[config.mk]
export PLATFORM = asap7
export DESIGN_NAME = mii_egress_arbiter
export DESIGN_NICKNAME = d
export VERILOG_FILES = /design/src/rtl/mii_arb_pkg.sv /design/src/rtl/rr_pick.sv /design/src/rtl/mii_egress_arbiter.sv
export SDC_FILE = /design/constraint.sdc
export NUM_CORES = 1
export LEC_CHECK = 0
export ABC_AREA = 0
export BUFFER_PORTS_ARGS = -buffer_cell BUFx4_ASAP7_75t_R
export CORE_MARGIN = 0.75
export CORE_UTILIZATION = 41
export CORNER = BC
export DETAILED_ROUTE_END_ITERATION = 7
export HOLD_SLACK_MARGIN = 6.0
export PLACE_DENSITY = 0.88
export SLEW_MARGIN = 20
export SYNTH_ARGS = -nofsm -noshare
export SYNTH_HDL_FRONTEND = slang
export SYNTH_SLANG_ARGS = --single-unit
[constraint.sdc]
# times in ps, capacitances in fF
create_clock -name clk -period 480 [get_ports clk]
set_input_delay 96 -clock clk [delete_from_list [all_inputs] [get_ports clk]]
set_output_delay 96 -clock clk [all_outputs]
set_load 2 [all_outputs]
[src/rtl/mii_arb_pkg.sv]
// Shared types and helpers for the MII egress arbiter and its round-robin picker.
package mii_arb_pkg;

    typedef enum logic {
        ARB_IDLE   = 1'b0,
        ARB_ACTIVE = 1'b1
    } arb_state_e;

    localparam int unsigned STAT_CNT_WIDTH = 16;

    function automatic int unsigned idx_width(input int unsigned n);
        return (n > 1) ? $clog2(n) : 1;
    endfunction

endpackage

[src/rtl/rr_pick.sv]
// Combinational round-robin picker: first requester at index >= ptr, wrapping around.
module rr_pick
    import mii_arb_pkg::*;
#(
    parameter int unsigned N_PORTS = 3,
    localparam int unsigned IDX_W  = idx_width(N_PORTS)
) (
    input  logic [N_PORTS-1:0] req,
    input  logic [IDX_W-1:0]   ptr,
    output logic [N_PORTS-1:0] pick,
    output logic               valid
);

    always_comb begin
        pick  = '0;
        valid = 1'b0;
        // Upper segment [ptr, N_PORTS-1] outranks the wrapped segment [0, ptr-1].
        for (int i = 0; i < N_PORTS; i++) begin
            if (!valid && req[i] && (IDX_W'(i) >= ptr)) begin
                pick[i] = 1'b1;
                valid   = 1'b1;
            end
        end
        for (int i = 0; i < N_PORTS; i++) begin
            if (!valid && req[i] && (IDX_W'(i) < ptr)) begin
                pick[i] = 1'b1;
                valid   = 1'b1;
            end
        end
    end

endmodule

[src/rtl/mii_egress_arbiter.sv]
// Packet-granular round-robin arbiter sharing one MAC TX AXI-stream among N_PORTS sources.
// Optional per-source packet counters are built when MII_EGRESS_ARB_STATS_EN is defined.
module mii_egress_arbiter
    import mii_arb_pkg::*;
#(
    parameter int unsigned N_PORTS    = 3,
    parameter int unsigned DATA_WIDTH = 8,
    parameter int unsigned USER_WIDTH = 1
) (
    input  logic                                clk,
    input  logic                                rst,
    input  logic [N_PORTS*DATA_WIDTH-1:0]       s_axis_tdata,
    input  logic [N_PORTS-1:0]                  s_axis_tvalid,
    output logic [N_PORTS-1:0]                  s_axis_tready,
    input  logic [N_PORTS-1:0]                  s_axis_tlast,
    input  logic [N_PORTS*USER_WIDTH-1:0]       s_axis_tuser,
    output logic [DATA_WIDTH-1:0]               m_axis_tdata,
    output logic                                m_axis_tvalid,
    input  logic                                m_axis_tready,
    output logic                                m_axis_tlast,
    output logic [USER_WIDTH-1:0]               m_axis_tuser,
    output logic [N_PORTS-1:0]                  grant,
    output logic                                busy,
    output logic [N_PORTS*STAT_CNT_WIDTH-1:0]   stat_pkt_cnt
);

    localparam int unsigned IDX_W = idx_width(N_PORTS);

    arb_state_e         state_q, state_d;
    logic [N_PORTS-1:0] grant_q, grant_d;
    logic [IDX_W-1:0]   rr_ptr_q, rr_ptr_d;
    logic [N_PORTS-1:0] pick;
    logic               pick_valid;
    logic [IDX_W-1:0]   grant_idx;
    logic               last_xfer;

    rr_pick #(
        .N_PORTS(N_PORTS)
    ) u_rr_pick (
        .req  (s_axis_tvalid),
        .ptr  (rr_ptr_q),
        .pick (pick),
        .valid(pick_valid)
    );

    always_comb begin
        grant_idx = '0;
        for (int i = 0; i < N_PORTS; i++) begin
            if (grant_q[i]) grant_idx = IDX_W'(i);
        end
    end

    assign last_xfer = (state_q == ARB_ACTIVE) && m_axis_tvalid && m_axis_tready && m_axis_tlast;

    always_ff @(posedge clk or posedge rst) begin
        if (rst) begin
            state_q  <= ARB_IDLE;
            grant_q  <= '0;
            rr_ptr_q <= '0;
        end else begin
            state_q  <= state_d;
            grant_q  <= grant_d;
            rr_ptr_q <= rr_ptr_d;
        end
    end

    always_comb begin
        state_d  = state_q;
        grant_d  = grant_q;
        rr_ptr_d = rr_ptr_q;
        unique case (state_q)
            ARB_IDLE: begin
                if (pick_valid) begin
                    grant_d = pick;
                    state_d = ARB_ACTIVE;
                end
            end
            ARB_ACTIVE: begin
                // The finishing source drops to lowest priority for the next round.
                if (last_xfer) begin
                    grant_d  = '0;
                    state_d  = ARB_IDLE;
                    rr_ptr_d = (grant_idx == IDX_W'(N_PORTS - 1)) ? '0 : grant_idx + 1'b1;
                end
            end
            default: state_d = ARB_IDLE;
        endcase
    end

    always_comb begin
        m_axis_tdata  = '0;
        m_axis_tuser  = '0;
        m_axis_tvalid = 1'b0;
        m_axis_tlast  = 1'b0;
        s_axis_tready = '0;
        if (state_q == ARB_ACTIVE) begin
            for (int i = 0; i < N_PORTS; i++) begin
                if (grant_q[i]) begin
                    m_axis_tdata     = s_axis_tdata[i*DATA_WIDTH +: DATA_WIDTH];
                    m_axis_tuser     = s_axis_tuser[i*USER_WIDTH +: USER_WIDTH];
                    m_axis_tvalid    = s_axis_tvalid[i];
                    m_axis_tlast     = s_axis_tlast[i];
                    s_axis_tready[i] = m_axis_tready;
                end
            end
        end
    end

    assign grant = grant_q;
    assign busy  = (state_q == ARB_ACTIVE);

`ifdef MII_EGRESS_ARB_STATS_EN
    logic [STAT_CNT_WIDTH-1:0] cnt_q [N_PORTS];
    logic [STAT_CNT_WIDTH-1:0] cnt_d [N_PORTS];

    always_comb begin
        for (int i = 0; i < N_PORTS; i++) begin
            cnt_d[i] = cnt_q[i];
            if (s_axis_tready[i] && s_axis_tvalid[i] && s_axis_tlast[i] && (cnt_q[i] != '1)) begin
                cnt_d[i] = cnt_q[i] + 1'b1;
            end
        end
    end

    always_ff @(posedge clk or posedge rst) begin
        if (rst) begin
            for (int i = 0; i < N_PORTS; i++) cnt_q[i] <= '0;
        end else begin
            for (int i = 0; i < N_PORTS; i++) cnt_q[i] <= cnt_d[i];
        end
    end

    always_comb begin
        stat_pkt_cnt = '0;
        for (int i = 0; i < N_PORTS; i++) begin
            stat_pkt_cnt[i*STAT_CNT_WIDTH +: STAT_CNT_WIDTH] = cnt_q[i];
        end
    end
`else
    assign stat_pkt_cnt = '0;
`endif

endmodule

==> flow_metrics.env, run 1 <==
export IMPL_cts_made_buffers=3
export IMPL_cp_arrival_ps=220
export IMPL_detail_route_antenna_nets=0
export IMPL_gr_total_overflow=0
export IMPL_h_tree_depth=1
export IMPL_max_freq_ghz=3.17
export IMPL_synth_area_top_cells="BUFx2 (29%), DFFASRHQNx1 (18%), AO221x1 (13%), OA211x2 (9.1%), AND3x1 (4.8%)"
export IMPL_period_needed_ps=316
export IMPL_cts_root_buf="BUFx2"
export IMPL_io_buffers=53
export IMPL_grt_pass1_vias=1206
export IMPL_cts_sinks=6
export IMPL_drt_first_pass_iters=2
export IMPL_required_ps=384
export IMPL_ys_warn_count=1
export IMPL_powerDensity_mw_per_mm2=11700
export IMPL_final_area_um2=18.1
export IMPL_ys_seq_elements=6
export IMPL_areaGrowthSynthToFinish_pct=41.0
export IMPL_end_kind="primary output"
export IMPL_gp_congestion=0.479
export IMPL_grt_max_degree=20
export IMPL_hold_buffers=0
export IMPL_outcome="finished, final reports clean"
export IMPL_setup_viol=0
export IMPL_clock_skew_ps=1.23
export IMPL_rows=20
export IMPL_drv_cap=0
export IMPL_diodes=0
export IMPL_preCtsSetupSlack_ps=196
export IMPL_place_area_um2=17.8
export IMPL_syn_avg_cell_area_um2=0.103
export IMPL_slew_viol_final=0
export IMPL_path_class="register to primary output"
export IMPL_seq_area_frac_synth_pct=17.8
export IMPL_setup_tns_final_ps=0
export IMPL_p_leak_uw=0.00950
export IMPL_die_h_um=7.09
export IMPL_synth_cells=124
export IMPL_start_kind="register"
export IMPL_clockBufferDepth=2
export IMPL_die_x_um=7.09
export IMPL_via_per_inst=5.50
export IMPL_cts_clk_slew_worst_paths_ps=9
export IMPL_route_detailed_drc=0
export IMPL_worst_path_max_fanout=15
export IMPL_fillCellCount=170
export IMPL_hpwl_um=287
export IMPL_routed_wl_um=334
export IMPL_layout_drive_gt1_share_pct=45.6
export IMPL_rsz0062_at_grt="false"
export IMPL_drt_iter0_drc=40
export IMPL_syn_area_um2=12.8
export IMPL_stdcell_count=220
export IMPL_slew_limit_headroom_pct=76.4
export IMPL_fin_crit_sh_pct=65.8
export IMPL_cts_setup_buffers=0
export IMPL_yosysTopAreaCell="BUFx2"
export IMPL_dp_cells=217
export IMPL_vias=1210
export IMPL_die_area_um2=50.2
export IMPL_clock_latency_ps=26
export IMPL_worst_slew_pin_slew_ps=75.5
export IMPL_layout_nets=218
export IMPL_ys_types=24
export IMPL_hold_path_class="register to register"
export IMPL_grt_usage_pct=7.89
export IMPL_start_util_pct=42.6
export IMPL_core_area_um2=30.0
export IMPL_cts_resized=0
export IMPL_hold_violations=0
export IMPL_grt_pass1_wl_um=512
export IMPL_num_io_pins=102
export IMPL_ir_worst_vdd_v=0.00519
export IMPL_synth_top_area_share_pct=29.0
export IMPL_detail_route_wl_per_cell_um=1.52
export IMPL_cts_tree="built"
export IMPL_setup_ws_ps=164
## cell families after synthesis
| family | synth area share (%) |
|---|---|
| buf+inv | 32.6 |
| compound gates | 31.4 |
| simple gates | 17.5 |
| flops | 17.8 |
| other cells | 0.683 |
## metal layers
layer / up-vias / routed length, um / GRT usage, %
M6: 0 / 0 / 0
M1: 452 / - / -
M4: 41 / 58 / 3.78
M5: 0 / 29 / 3.91
M7: - / 0 / 0
M2: 580 / 109 / 16.9
M3: 137 / 136 / 14.4
## worst paths after layout
| path | end | from | slack (ps) | cells past startpoint |
|---|---|---|---|---|
| min | grant[0] | grant[0] | 56 | 2 |
| max in group asynchronous | rr_ptr_q[0] | rst | 390 | 2 |
| max | m_axis_tdata[7] | grant[2] | 164 | 4 |
| min reg2reg | grant[0] | grant[0] | 56 | 2 |
| min in group asynchronous | grant[1] | rst | 80 | 2 |
| max reg2reg | rr_ptr_q[1] | grant[2] | 242 | 5 |
## final cells by class
type                    instances  area, um^2  area share (%)
multi-input cells              57        6.27            34.7
repair buffers                 53        5.41            30.0
tie cells                      54        2.36            13.1
flip-flops and latches          6        2.27            12.6
well taps                      40        1.17            6.46
inverters                       7       0.350            1.94
clock buffers                   3       0.219            1.21
## cells in the final DEF (no fill, tap or decap), drive strengths merged
| master | netlist | routed |
|---|---|---|
| AND5 | 2 | 2 |
| AND3 | 7 | 7 |
| TIELO | 1 | 48 |
| AO221 | 11 | 11 |
| OA211 | 10 | 10 |
| BUF | 52 | 56 |
| OR3 | 1 | 1 |
| NAND2 | 1 | 1 |
| OA21 | 2 | 2 |
| AND4 | 1 | 1 |
| OAI22 | 1 | 1 |
| DFFASRHQN | 6 | 6 |
| INV | 7 | 7 |
| AO21 | 6 | 6 |
| NOR2 | 2 | 2 |
| OR2 | 4 | 4 |
| AND2 | 5 | 5 |
| TIEHI | 1 | 6 |
| NAND3 | 1 | 1 |
| AOI21 | 2 | 2 |
| OAI21 | 1 | 1 |
## power by group
| part | internal [uW] | switching [uW] | leakage, uW |
|---|---|---|---|
| registers | 24.9 | 10.9 | 0.000665 |
| logic | 94.2 | 66.0 | 0.00870 |
| clock network | 8.28 | 6.44 | 0.000130 |
| total | 127 | 83.4 | 0.00950 |
## worst max-delay path, stage by stage, from the launching register on
cell and delay, ps:
DFFASRHQNx1 70, INVx1 43, AO221x1 31, OA211x2 25, BUFx4 20
## cell usage after synthesis
cell type / count
AND2x2: 5
AND3x1: 7
AND4x1: 1
AND5x1: 2
AO21x1: 4
AO21x2: 2
AO221x1: 11
AOI21x1: 2
BUFx2: 51
BUFx4: 1
DFFASRHQNx1: 6
INVx1: 4
INVx2: 3
NAND2x1: 1
NAND3x1: 1
NOR2x1: 2
OA211x2: 10
OA21x2: 2
OAI21x1: 1
OAI22x1: 1
OR2x2: 4
OR3x1: 1
TIEHIx1: 1
TIELOx1: 1
## metrics by stage
step / utilization (%) / total power (uW) / hold WS [ps]
3_3_place_gp: 59.4 / 194 / 55.6
3_5_place_dp: 59.4 / 197 / 56.2
6_report: 60.1 / 211 / 56.4
5_1_grt: 60.1 / 219 / 59.6
4_1_cts: 60.1 / 212 / 56.6
2_1_floorplan: - / 145 / 53.9
## sequential cells by signal, summed over array words and instances (netlist names)
| register | count |
|---|---|
| rr_ptr_q | 2 |
| busy | 1 |
| grant | 3 |
Note: power is estimated with default switching activity, not from simulation.
==> inputs of run 2 (changes only) <==
--- a/config.mk
+++ b/config.mk
@@ -8,11 +8,11 @@
 export ABC_AREA = 0
 export BUFFER_PORTS_ARGS = -buffer_cell BUFx4_ASAP7_75t_R
 export CORE_MARGIN = 0.75
-export CORE_UTILIZATION = 41
+export CORE_UTILIZATION = 34
 export CORNER = BC
 export DETAILED_ROUTE_END_ITERATION = 7
 export HOLD_SLACK_MARGIN = 6.0
-export PLACE_DENSITY = 0.88
+export PLACE_DENSITY = 0.78
 export SLEW_MARGIN = 20
 export SYNTH_ARGS = -nofsm -noshare
 export SYNTH_HDL_FRONTEND = slang
==> constraint.sdc (replaced) <==
# times in ps, capacitances in fF
create_clock -name clk -period 282 [get_ports clk]
set_input_delay 56.4 -clock clk [delete_from_list [all_inputs] [get_ports clk]]
set_output_delay 56.4 -clock clk [all_outputs]
set_load 2 [all_outputs]
==> run 2 against run 1 <==
Sequential share of layout area down 0.14 points. Critical path depth unchanged. Die area up 16%. Hold slack lost 15 ps. Utilization down 9.7 points. Global-route usage decreased by 1.4 points. Combinational power rose by 72%. Non-clock buffer count rose by 1. Design area is 1.1% higher. Clock power rose by 67%. Routed wire length is 6.3% lower. Largest cell class unchanged.
==> flow_metrics.env, run 2 (synthesized netlist as in run 1, its figures left out) <==
export IMPL_final_common_cell="BUFx4"
export IMPL_route_detailed_drc=0
export IMPL_gr_total_overflow=0
export IMPL_hpwl_um=270
export IMPL_critPathMaxStageDelay_ps=58
export IMPL_cts_made_buffers=3
export IMPL_die_area_um2=58.3
export IMPL_setup_tns_final_ps=0
export IMPL_m3_length_um=110
export IMPL_slew_limit_headroom_pct=81.9
export IMPL_mostFrequentLayoutCells="BUFx4 (53), TIELOx1 (48), AO221x1 (11), OA211x2 (10), AND3x1 (7)"
export IMPL_largest_reg_flops=3
export IMPL_wl_m2_um=120
export IMPL_start_kind="register"
export IMPL_grt_pass1_wl_um=493
export IMPL_powerDensity_mw_per_mm2=19600
export IMPL_die_x_um=7.64
export IMPL_num_io_pins=102
export IMPL_slew_viol_final=0
export IMPL_multi_input_area_um2=6.27
export IMPL_h_tree_depth=1
export IMPL_max_freq_ghz=4.21
export IMPL_fillCellCount=219
export IMPL_cts_root_buf="BUFx2"
export IMPL_layout_drive_gt1_share_pct=45.9
export IMPL_cts_tree="built"
export IMPL_rows=22
export IMPL_reg2reg_depth=5
export IMPL_worst_slew_pin_slew_ps=57.9
export IMPL_hold_path_class="primary input to async pin"
export IMPL_core_area_um2=36.2
export IMPL_grt_usage_pct=6.49
export IMPL_start_util_pct=35.3
export IMPL_cts_resized=0
export IMPL_worstPathCellList="AND2x2, AO221x1, OA211x2, BUFx4"
export IMPL_detail_route_wl_per_cell_um=1.39
export IMPL_hold_violations=0
export IMPL_end_kind="primary output"
export IMPL_cts_clk_slew_worst_paths_ps=9
export IMPL_ir_worst_vdd_v=0.00327
export IMPL_cp_arrival_ps=181
export IMPL_critPathTopFamily="flip-flops"
export IMPL_drt_first_pass_iters=4
export IMPL_grt_pass1_vias=1153
export IMPL_grt_max_degree=20
export IMPL_cts_sinks=6
export IMPL_seqCellArea_um2=2.27
export IMPL_critPathBufInv=1
export IMPL_wl_m4_um=54
export IMPL_gp_congestion=0.543
export IMPL_areaGrowthSynthToFinish_pct=42.6
export IMPL_drt_iter0_drc=47
export IMPL_outcome="finished, final reports clean"
export IMPL_die_h_um=7.64
export IMPL_clockBufferDepth=2
export IMPL_routed_wl_um=313
export IMPL_clock_latency_ps=26
export IMPL_via_per_inst=5.24
export IMPL_worst_path_max_fanout=8
export IMPL_required_ps=226
export IMPL_worst_path_max_delay_cell="DFFASRHQNx1"
export IMPL_cts_setup_buffers=0
export IMPL_detail_route_antenna_nets=0
export IMPL_period_needed_ps=237
export IMPL_fin_crit_sh_pct=84.2
export IMPL_setup_viol=0
export IMPL_hold_buffers=0
export IMPL_layout_nets=219
export IMPL_critical_path_depth=4
export IMPL_rsz0062_at_grt="false"
export IMPL_path_class="register to primary output"
export IMPL_p_leak_uw=0.00962
export IMPL_diodes=0
export IMPL_drv_cap=0
export IMPL_final_area_um2=18.3
export IMPL_vias=1179
export IMPL_clock_skew_ps=0.978
export IMPL_io_buffers=53
export IMPL_place_area_um2=18.0
run 2: per-stage QoR:
stage	worst slack (ps)	cells	util [%]	power, uW	hold slack (ps)
detailed placement	72.5	222	49.8	334	55.8
global route	37.7	225	50.4	373	42.8
floorplan	85.8	176	-	248	53.9
finish	44.5	225	50.4	357	41.8
global placement	73.8	222	49.8	334	55.8
CTS	43.8	225	50.4	359	42.1
run 2: cell type report:
type                       instances  area share [%]
clock buffer                       3            1.20
inverter                           7            1.92
multi-input combinational         57            34.3
sequential                         6            12.5
tap                               44            7.03
tie                               54            12.9
timing repair buffer              54            30.1
run 2: worst paths after layout:
path	startpoint	end	slack (ps)
setup / recovery	grant[1]	m_axis_tdata[3]	45
hold / removal	rst	grant[2]	42
setup reg to reg	grant[1]	rr_ptr_q[0]	78
hold reg to reg	grant[0]	grant[0]	56
max in group asynchronous	rst	grant[1]	231
min in group clk	grant[0]	grant[0]	56
run 2: routing by layer:
metal / global-route usage, % / share of wire (%)
M7: 0 / 0
M5: 4.32 / 9.3
M3: 9.74 / 35
M2: 14.6 / 38
M6: 0 / 0
M4: 3.80 / 17
run 2: power by group:
part	total, uW	internal [uW]	switching (uW)
sequential	56.7	42.3	14.4
clock	24.6	14.1	10.5
combinational	276	161	114
total	357	218	139
==> inputs of run 3 (changes only) <==
--- a/config.mk
+++ b/config.mk
@@ -5,14 +5,14 @@
 export SDC_FILE = /design/constraint.sdc
 export NUM_CORES = 1
 export LEC_CHECK = 0
-export ABC_AREA = 0
+export ABC_AREA = 1
 export BUFFER_PORTS_ARGS = -buffer_cell BUFx4_ASAP7_75t_R
 export CORE_MARGIN = 0.75
-export CORE_UTILIZATION = 34
+export CORE_UTILIZATION = 36
 export CORNER = BC
 export DETAILED_ROUTE_END_ITERATION = 7
 export HOLD_SLACK_MARGIN = 6.0
-export PLACE_DENSITY = 0.78
+export PLACE_DENSITY = 0.79
 export SLEW_MARGIN = 20
 export SYNTH_ARGS = -nofsm -noshare
 export SYNTH_HDL_FRONTEND = slang
==> constraint.sdc (replaced) <==
# times in ps, capacitances in fF
create_clock -name clk -period 210 [get_ports clk]
set_input_delay 42 -clock clk [delete_from_list [all_inputs] [get_ports clk]]
set_output_delay 42 -clock clk [all_outputs]
set_load 2 [all_outputs]
==> run 3 against run 2 <==
The run now ends with setup timing unresolved. Non-clock buffer count grew 15. Design area grew 19%. Critical path depth grew 2. Clock skew is essentially flat. Register-to-register slack lost 66 ps. Die area grew 3.6%. Power grew 120%. Synthesized cell count grew 16%. Final cell count grew 17%.
==> flow_metrics.env, run 3 <==
export IMPL_seqCellArea_um2=2.27
export IMPL_use_m3_pct=13.8
export IMPL_layout_drive_gt1_share_pct=42.4
export IMPL_synth_cells=144
export IMPL_violations="setup timing"
export IMPL_worst_slew_pin_slew_ps=49.3
export IMPL_drv_cap=0
export IMPL_hpwl_um=287
export IMPL_outcome="complete, but fails checks"
export IMPL_setup_ws_ps=-9.56
export IMPL_grt_pass1_wl_um=552
export IMPL_required_ps=168
export IMPL_powerDensity_mw_per_mm2=36100
export IMPL_use_m4_pct=3.39
export IMPL_num_io_pins=102
export IMPL_synth_async_sr_flop_share_pct=100
export IMPL_dominantRegCellSynth="DFFASRHQNx1"
export IMPL_syn_avg_cell_area_um2=0.0984
export IMPL_cts_tree="built"
export IMPL_clock_skew_ps=0.999
export IMPL_synth_area_top_cells="BUFx2 (26%), DFFASRHQNx1 (16%), AO22x1 (8.3%), NAND2x1 (7.4%), AO21x1 (4.9%)"
export IMPL_h_tree_depth=1
export IMPL_drt_iter0_drc=5
export IMPL_detail_route_wl_per_cell_um=1.36
export IMPL_drt_first_pass_iters=2
export IMPL_rsz0062_at_grt="true"
export IMPL_final_area_um2=21.8
export IMPL_period_needed_ps=220
export IMPL_setup_viol=10
export IMPL_reg2reg_depth=10
export IMPL_cp_arrival_ps=178
export IMPL_grt_pass1_vias=1340
export IMPL_routed_wl_um=358
export IMPL_yosysTopAreaCell="BUFx2"
export IMPL_busiest_layer="M2"
export IMPL_areaGrowthSynthToFinish_pct=53.9
export IMPL_power_uw=787
export IMPL_slew_limit_headroom_pct=84.6
export IMPL_slew_viol_final=0
export IMPL_fin_crit_sh_pct=105
export IMPL_via_per_inst=4.96
export IMPL_place_area_um2=19.5
export IMPL_detail_route_antenna_nets=0
export IMPL_diodes=0
export IMPL_ys_seq_elements=6
export IMPL_largest_reg_flops=3
export IMPL_clockBufferDepth=2
export IMPL_ys_warn_count=1
export IMPL_rows=23
export IMPL_hold_path_class="primary input to async pin"
export IMPL_ir_worst_vdd_v=0.00735
export IMPL_gr_total_overflow=0
export IMPL_cts_made_buffers=3
export IMPL_start_kind="register"
export IMPL_fillCellCount=228
export IMPL_max_freq_ghz=4.55
export IMPL_route_detailed_drc=0
export IMPL_die_h_um=7.77
export IMPL_synth_most_common_cell="BUFx2"
export IMPL_mostFrequentLayoutCells="TIELOx1 (48), BUFx4 (42), BUFx6f (14), INVx1 (12), NAND2x1 (12)"
export IMPL_worst_path_max_fanout=6
export IMPL_clock_latency_ps=26
export IMPL_cts_clk_slew_worst_paths_ps=9
export IMPL_p_leak_uw=0.0128
export IMPL_hold_violations=0
export IMPL_grt_use_m2_pct=14.4
export IMPL_seq_area_frac_synth_pct=16.0
export IMPL_start_util_pct=36.4
export IMPL_synth_top_area_share_pct=25.7
export IMPL_gp_congestion=0.528
export IMPL_final_common_cell="TIELOx1"
export IMPL_ys_types=22
export IMPL_worst_path_max_delay_cell="DFFASRHQNx1"
export IMPL_multi_input_area_um2=7.49
export IMPL_grt_max_degree=9
export IMPL_cts_sinks=6
export IMPL_worstPathCellList="BUFx3, NAND2x2, NOR2x2, AO22x1, OA21x2, BUFx6f"
export IMPL_cts_root_buf="BUFx2"
export IMPL_grt_usage_pct=7.29
export IMPL_layout_nets=255
export IMPL_netlist_top_cells_count="BUFx2 (50), INVx1 (12), NAND2x1 (12)"
export IMPL_fin_util_pct=56.1
export IMPL_end_kind="primary output"
export IMPL_die_x_um=7.77
export IMPL_vias=1305
export IMPL_core_area_um2=38.9
export IMPL_io_buffers=53
export IMPL_path_class="register to primary output"
export IMPL_critPathMaxStageDelay_ps=47
export IMPL_syn_area_um2=14.2
export IMPL_hold_ws_ps=26.8
export IMPL_die_area_um2=60.4
-- run 3: critical path: cells and delay by family (launching register included) --
| family | cells | cell delay, ps |
|---|---|---|
| compound gates | 2 | 41 |
| simple gates | 2 | 28 |
| flops | 1 | 47 |
| buf+inv | 2 | 33 |
-- run 3: power breakdown --
group          internal (uW)  leakage, uW  switching (uW)  total [uW]
clock                   18.9     0.000130            14.8        33.7
sequential              69.2     0.000674            21.9        91.2
combinational            366       0.0120             296         662
-- run 3: path summary, 6_finish.rpt --
| kind | startpoint | end | slack (ps) |
|---|---|---|---|
| worst min-delay path | rst | rr_ptr_q[1] | 27 |
| max in group asynchronous | rst | grant[1] | 174 |
| worst max-delay path | grant[2] | m_axis_tuser | -10 |
| min in group clk | s_axis_tvalid[2] | grant[2] | 49 |
| worst max register to register | grant[2] | grant[1] | 12 |
| worst min register to register | rr_ptr_q[0] | rr_ptr_q[0] | 57 |
-- run 3: per-stage QoR --
stage	instances	worst slack, ps	setup TNS (ps)
final	263	-9.56	-46.3
after global routing	263	-16.4	-109
after floorplan	196	27.5	0
after global placement	246	9.02	0
after CTS	261	-8.47	-42.3
after detailed placement	246	6.60	0
-- run 3: layout make-up --
cell class / count / area share (%)
clock buffer: 3 / 1.00
inverter: 13 / 2.74
multi-input combinational: 72 / 34.4
sequential: 6 / 10.4
tap: 46 / 6.15
tie: 54 / 10.8
timing repair buffer: 69 / 34.5
-- run 3: logic make-up after synthesis --
logic type | after synthesis | synth area share (%)
and+or+nand+nor | 39 | 26.2
buffers and inverters | 66 | 32.6
AOI/OAI and AO/OA | 31 | 24.5
DFF | 6 | 16.0
other | 2 | 0.617
-- run 3: what timing repair did --
action                                  in CTS  in global routing
cloned                                       2                  0
endpoints found under the setup margin      11                 11
pin swaps                                   15                  7
setup buffers                               10                  2
hold buffers                                 0                  0
resized for setup                           26                  2
-- run 3: metal layers --
| metal | wire length (um) | share of wire, % |
|---|---|---|
| M7 | 0 | 0 |
| M6 | 0 | 0 |
| M5 | 39 | 11 |
| M4 | 55 | 15 |
| M3 | 145 | 41 |
| M2 | 117 | 33 |
